<file path="config.mk">
export PLATFORM = ihp-sg13g2
export DESIGN_NAME = lms_adapt_core_flat
export DESIGN_NICKNAME = d
export VERILOG_FILES = /design/src/rtl/lms_adapt_if.sv /design/src/rtl/lms_adapt_core.sv /design/src/flat_wrapper.sv
export SDC_FILE = /design/constraint.sdc
export NUM_CORES = 2
export LEC_CHECK = 0
export BUFFER_PORTS_ARGS = -buffer_cell sg13g2_buf_2
export CAP_MARGIN = 10
export CELL_PAD_IN_SITES_DETAIL_PLACEMENT = 0
export CELL_PAD_IN_SITES_GLOBAL_PLACEMENT = 1
export CORE_UTILIZATION = 52
export CTS_CLUSTER_DIAMETER = 60
export DETAILED_ROUTE_END_ITERATION = 6
export HOLD_SLACK_MARGIN = 0.12
export PLACE_DENSITY_LB_ADDON = 0.1
export SYNTH_ARGS = -nofsm -noshare
export SYNTH_HDL_FRONTEND = slang
export SYNTH_SLANG_ARGS = --single-unit
export TNS_END_PERCENT = 30
</file>
<file path="constraint.sdc">
create_clock -name clk -period 7.2 [get_ports clk]
set_input_delay 1.08 -clock clk [delete_from_list [all_inputs] [get_ports clk]]
set_output_delay 1.08 -clock clk [all_outputs]
set_load 0.02 [all_outputs]
</file>
<file path="src/rtl/lms_adapt_if.sv">
// lms_adapt_if: sample handshake, results and weight readback for lms_adapt_core
interface lms_adapt_if #(
  parameter int DW = 16,
  parameter int TAPS = 16
);
  logic in_valid, in_ready, adapt_en, w_clr, out_valid;
  logic signed [DW-1:0] x_in, d_in, y_out, e_out, coef_data;
  logic [$clog2(TAPS)-1:0] coef_addr;
  modport master (
    output in_valid, x_in, d_in, adapt_en, w_clr, coef_addr,
    input in_ready, out_valid, y_out, e_out, coef_data
  );
  modport slave (
    input in_valid, x_in, d_in, adapt_en, w_clr, coef_addr,
    output in_ready, out_valid, y_out, e_out, coef_data
  );
endinterface

</file>
<file path="src/rtl/lms_adapt_core.sv">
// lms_adapt_core: sample-serial LMS adaptive FIR, one MAC per cycle for filtering and weight update
module lms_adapt_core #(
  parameter int DW = 16,
  parameter int TAPS = 16,
  parameter int MU_SHIFT = 8
) (
  input logic clk,
  input logic rst_btn,
  lms_adapt_if.slave bus
);
  localparam int AW = $clog2(TAPS);
  localparam int ACW = 2 * DW + AW;
  localparam logic signed [ACW-1:0] sat_hi = {{(ACW-DW+1){1'b0}}, {(DW-1){1'b1}}};
  localparam logic signed [ACW-1:0] sat_lo = ~sat_hi;
  typedef logic signed [2*DW-1:0] prod_t;
  typedef enum logic [2:0] {IDLE, FILTER, ERR, UPDATE, DONE} state_t;
  state_t state, nxt;
  logic [AW-1:0] k;
  logic signed [DW-1:0] w [TAPS];
  logic signed [DW-1:0] x [TAPS];
  logic signed [DW-1:0] d_r, y_r, e_r, y_c, e_c, y_o, e_o, c_o, w_new;
  logic signed [ACW-1:0] acc;
  prod_t mac, upd;
  logic adapt_r, last, accept;

  function automatic logic signed [DW-1:0] sat(input logic signed [ACW-1:0] v);
    return v > sat_hi ? sat_hi[DW-1:0] : v < sat_lo ? sat_lo[DW-1:0] : v[DW-1:0];
  endfunction

  assign last = k == AW'(TAPS - 1);
  assign accept = bus.in_valid && bus.in_ready;
  assign mac = prod_t'(w[k]) * prod_t'(x[k]);
  assign upd = (prod_t'(e_r) * prod_t'(x[k])) >>> (DW - 1 + MU_SHIFT);
  assign w_new = sat(ACW'(w[k]) + ACW'(upd));
  assign y_c = sat(acc >>> (DW - 1));
  assign e_c = sat(ACW'(d_r) - ACW'(y_c));
  // w_clr takes the IDLE cycle for itself, so no sample is accepted alongside it
  assign bus.in_ready = state == IDLE && !rst_btn && !bus.w_clr;
  assign bus.out_valid = state == DONE;
  assign bus.y_out = y_o;
  assign bus.e_out = e_o;
  assign bus.coef_data = c_o;

  always_comb begin
    nxt = state;
    case (state)
      IDLE: nxt = accept ? FILTER : IDLE;
      FILTER: nxt = last ? ERR : FILTER;
      ERR: nxt = adapt_r ? UPDATE : DONE;
      UPDATE: nxt = last ? DONE : UPDATE;
      default: nxt = IDLE;
    endcase
  end

  always_ff @(posedge clk)
    if (rst_btn) begin
      state <= IDLE;
      k <= '0;
      acc <= '0;
      d_r <= '0;
      y_r <= '0;
      e_r <= '0;
      adapt_r <= 1'b0;
      y_o <= '0;
      e_o <= '0;
      c_o <= '0;
      for (int i = 0; i < TAPS; i++) begin
        w[i] <= '0;
        x[i] <= '0;
      end
    end else begin
      state <= nxt;
      c_o <= w[bus.coef_addr];
      k <= (state == FILTER || state == UPDATE) && !last ? k + AW'(1) : '0;
      if (state == IDLE && bus.w_clr)
        for (int i = 0; i < TAPS; i++) w[i] <= '0;
      if (accept) begin
        for (int i = TAPS - 1; i > 0; i--) x[i] <= x[i-1];
        x[0] <= bus.x_in;
        d_r <= bus.d_in;
        adapt_r <= bus.adapt_en;
        acc <= '0;
      end
      if (state == FILTER) acc <= acc + ACW'(mac);
      if (state == ERR) begin
        y_r <= y_c;
        e_r <= e_c;
      end
      if (state == UPDATE) w[k] <= w_new;
      // results change only on entry to DONE so they hold across the next sample's ERR
      if (nxt == DONE) begin
        y_o <= state == ERR ? y_c : y_r;
        e_o <= state == ERR ? e_c : e_r;
      end
    end
endmodule

</file>
<file path="src/flat_wrapper.sv">
// flat-port wrapper written by rule: the top's interface ports become plain ports
module lms_adapt_core_flat 
#(
  parameter int DW = 16,
  parameter int TAPS = 16,
  parameter int MU_SHIFT = 8
)
  (clk, rst_btn, bus_in_valid, bus_x_in, bus_d_in, bus_adapt_en, bus_w_clr, bus_coef_addr, bus_in_ready, bus_out_valid, bus_y_out, bus_e_out, bus_coef_data);
  lms_adapt_if #(.DW(DW), .TAPS(TAPS)) bus_i ();
  input logic clk;
  input logic rst_btn;
  input wire logic [$bits(bus_i.in_valid)-1:0] bus_in_valid;
  input wire logic [$bits(bus_i.x_in)-1:0] bus_x_in;
  input wire logic [$bits(bus_i.d_in)-1:0] bus_d_in;
  input wire logic [$bits(bus_i.adapt_en)-1:0] bus_adapt_en;
  input wire logic [$bits(bus_i.w_clr)-1:0] bus_w_clr;
  input wire logic [$bits(bus_i.coef_addr)-1:0] bus_coef_addr;
  output wire logic [$bits(bus_i.in_ready)-1:0] bus_in_ready;
  output wire logic [$bits(bus_i.out_valid)-1:0] bus_out_valid;
  output wire logic [$bits(bus_i.y_out)-1:0] bus_y_out;
  output wire logic [$bits(bus_i.e_out)-1:0] bus_e_out;
  output wire logic [$bits(bus_i.coef_data)-1:0] bus_coef_data;
  assign bus_i.in_valid = bus_in_valid;
  assign bus_i.x_in = bus_x_in;
  assign bus_i.d_in = bus_d_in;
  assign bus_i.adapt_en = bus_adapt_en;
  assign bus_i.w_clr = bus_w_clr;
  assign bus_i.coef_addr = bus_coef_addr;
  assign bus_in_ready = bus_i.in_ready;
  assign bus_out_valid = bus_i.out_valid;
  assign bus_y_out = bus_i.y_out;
  assign bus_e_out = bus_i.e_out;
  assign bus_coef_data = bus_i.coef_data;
  lms_adapt_core #(.DW(DW), .TAPS(TAPS), .MU_SHIFT(MU_SHIFT)) u_core (.clk(clk), .rst_btn(rst_btn), .bus(bus_i));
endmodule
</file>
==> flow_summary.toml <==
[run_status]
status = "complete, but fails checks"
violations = "fanout limit"

[drt]
drtIter0Drc = 4725
routedWlPerCell_um = 30.0
drc = 0
first_pass_iters = 5
avgViaCountPerCell = 6.34
vias = 66876
wirelength_mm = 316
ant_nets = 0

[synth]
syn_area_per_cell_um2 = 13.5
ys_top_cells_by_area = "dfrbpq_1 26%, xnor2_1 9.8%, nand2_1 8.3%"
postSynthCellCount = 9201
ys_ff_latch = 652
synth_area_leader_cell = "dfrbpq_1"
ys_types = 49
synth_top_flop_cell = "dfrbpq_1"
synthesis.area_um2 = 124000
ys_seq_area_frac = 0.258
yosys_warnings = 1
synth_top_area_frac = 0.258

[placed_design]
hpwl_mm = 259
gp_congestion = 0.525
portBuffers = 90
place_ws_ns = -0.364

[critical_path]
arrival_ns = 7.44
cp-end-kind = "flip-flop"
required_ns = 7.47
cpMaxStageDelayCell = "nand3_1"
start_kind = "flip-flop"
crit_top_cell = "o21ai_1"
crit_family = "compound AO/OA/AOI/OAI gates"
worstSetupPathType = "flip-flop to flip-flop"
slowest_delay_ns = 0.27
crit_buf_inv = 12
r2r_setup_slack_ns = 0.03
critPathMaxFanout = 8

[sta]
report.final.setup_viol = 0
hold_violations = 0
drv_fanout = 2
finalCriticalPeriod_ns = 7.17
finalSetupTns_ns = 0
max_freq_mhz = 139
min_period_over_period = 0.996
finalMaxSlewViolations = 0
rsz0062_at_grt = "true"
slew_headroom = 0.720
finClkSkew_ns = 0.0664
fin_ws_ns = 0.0303
worstMarginPinSlew_ns = 0.701

[cts]
cts_buffers = 111
cts_buffer_depth = 3
cts_tree = "done"
clk_pin_slew_worst_paths_ns = 0.03
cts-hold-fix-buffers = 0
cts.htree.levels = 4
worstSkewPairLatency_ns = 0.41
cts_sinks = 652
cts_root_buf = "buf_16"

[power_and_ir_drop]
p_per_area_nw_per_um2 = 70.0
clockPowerShare = 0.384
power_frac_comb = 0.097
power.switching_uw = 1780
p_leak_uw = 6.86
swShare = 0.187
ir_worst_vdd_v = 0.00355
p_int_uw = 7720
pwr-share-seq = 0.519

[worst_hold_path]
hp-class = "flip-flop to flip-flop"

[floorplanning]
start_util = 0.526
io_pins = 91
die_w_um = 523
rows = 128
die_area_um2 = 274000
core_area_um2 = 236000
n_tap_cell = 0
dieHeight_um = 523

[flow_run]
maxCapViolations = 0

[cells_and_area]
final_nets = 10552
drive_above_1_share = 0.0674
fillers = 13490
area_growth_pct = 9.46

[global_routing]
grtUsageTotal = 0.143
grt_pass1_wl_mm = 460
grt_max_degree = 17
antenna_found_initial = 3
grt_pass1_vias = 62740
grt-ovfl-total = 0
[kinds of logic after synthesis]
kind of cell / synth area share
and+or+nand+nor: 0.259
AOI/OAI and AO/OA: 0.158
buffers and inverters: 0.116
other: 0.0000585
DFF: 0.258
xor gates and xnor gates: 0.131
muxes: 0.0776
[worst paths after layout]
check                 start         endpoint  cells past startpoint
max             u_core.k[1]  u_core.w[0][10]                     49
min          u_core.x[8][8]   u_core.x[9][8]                      2
max reg2reg     u_core.k[1]  u_core.w[0][10]                     49
min reg2reg  u_core.x[8][8]   u_core.x[9][8]                      2
[routing by layer]
layer | track usage | vias up | wire length (um)
Metal2 | 0.342 | 30842 | 156000
Metal4 | 0.00918 | 47 | 21100
Metal3 | 0.231 | 2567 | 139000
Metal5 | 0.000446 | - | 526
Metal1 | - | 33420 | -
[worst register-to-register path, delay by kind of cell, from the launching register on]
kind,cells,stage delay [ns]
AO/OA/AOI/OAI,15,2.05
XOR/XNOR,6,0.89
buffers and inverters,12,1.48
flip-flops,1,0.20
multiplexers,3,0.64
AND/OR/NAND/NOR,13,1.84
[sequential cells by signal, indices dropped and copies added (netlist names), 16 cells and up]
register,count
u_core.w,256
u_core.x,256
u_core.bus.e_out,16
u_core.bus.coef_data,16
u_core.bus.y_out,16
u_core.d_r,16
u_core.acc,36
u_core.y_r,16
u_core.e_r,16
[synthesized netlist by cell type, types with 110 or more instances]
cell	number
nor2_1	620
nor2b_1	114
buf_1	702
mux4_1	195
xnor2_1	834
a22oi_1	170
nand2b_1	400
and2_1	166
o21ai_1	883
a21oi_1	519
and3_1	122
inv_1	177
nand2_1	1426
dfrbpq_1	652
buf_4	161
a21o_1	251
xor2_1	287
buf_2	150
mux2_1	110
nand3_1	473
[layout by cell type (no fill, tap or decap), types with 400 or more instances in the layout]
cell / n
o21ai_1: 883
a21oi_1: 510
nand2_1: 1418
dfrbpq_1: 650
nor2_1: 609
tiehi: 652
xnor2_1: 834
nand2b_1: 400
nand3_1: 473
buf_1: 1331
[area by class of cell]
cell class / count / area [um^2] / share of cell area
multi-input cells: 7189 / 77900 / 0.574
flip-flops and latches: 652 / 31900 / 0.235
repair buffers: 1716 / 14500 / 0.107
clock buffers: 122 / 5400 / 0.0398
tie cells: 652 / 4730 / 0.0349
inverters: 189 / 1060 / 0.00779
clock inverters: 24 / 189 / 0.00139
diodes: 6 / 32.7 / 0.000241
[power by group through the flow]
stage,clock network [uW],registers (uW),logic [uW]
after floorplan,0,4970,721
after global placement,0,4970,866
after detailed placement,0,4970,876
after CTS,3650,4930,885
after global routing,3800,4930,1010
final,3650,4930,927
[metrics by stage]
stage | hold slack (ns) | utilization | total power, uW | std cells | cell area [um^2]
after CTS | 0.266 | 0.565 | 9470 | 10349 | 133000
after detailed placement | 0.284 | 0.539 | 5850 | 10142 | 127000
after global placement | 0.279 | 0.539 | 5840 | 10141 | 127000
after floorplan | 0.272 | - | 5690 | 9852 | 129000
final | 0.286 | 0.575 | 9510 | 10550 | 136000
after global routing | 0.261 | 0.575 | 9740 | 10548 | 136000
[repair_timing]
action,CTS,global route
setup buffers,61,195
hold endpoints to repair,0,0
resized for setup,24,147
pin swaps,45,157
setup endpoints to repair,256,261
Note: power is estimated with default switching activity, not from simulation.
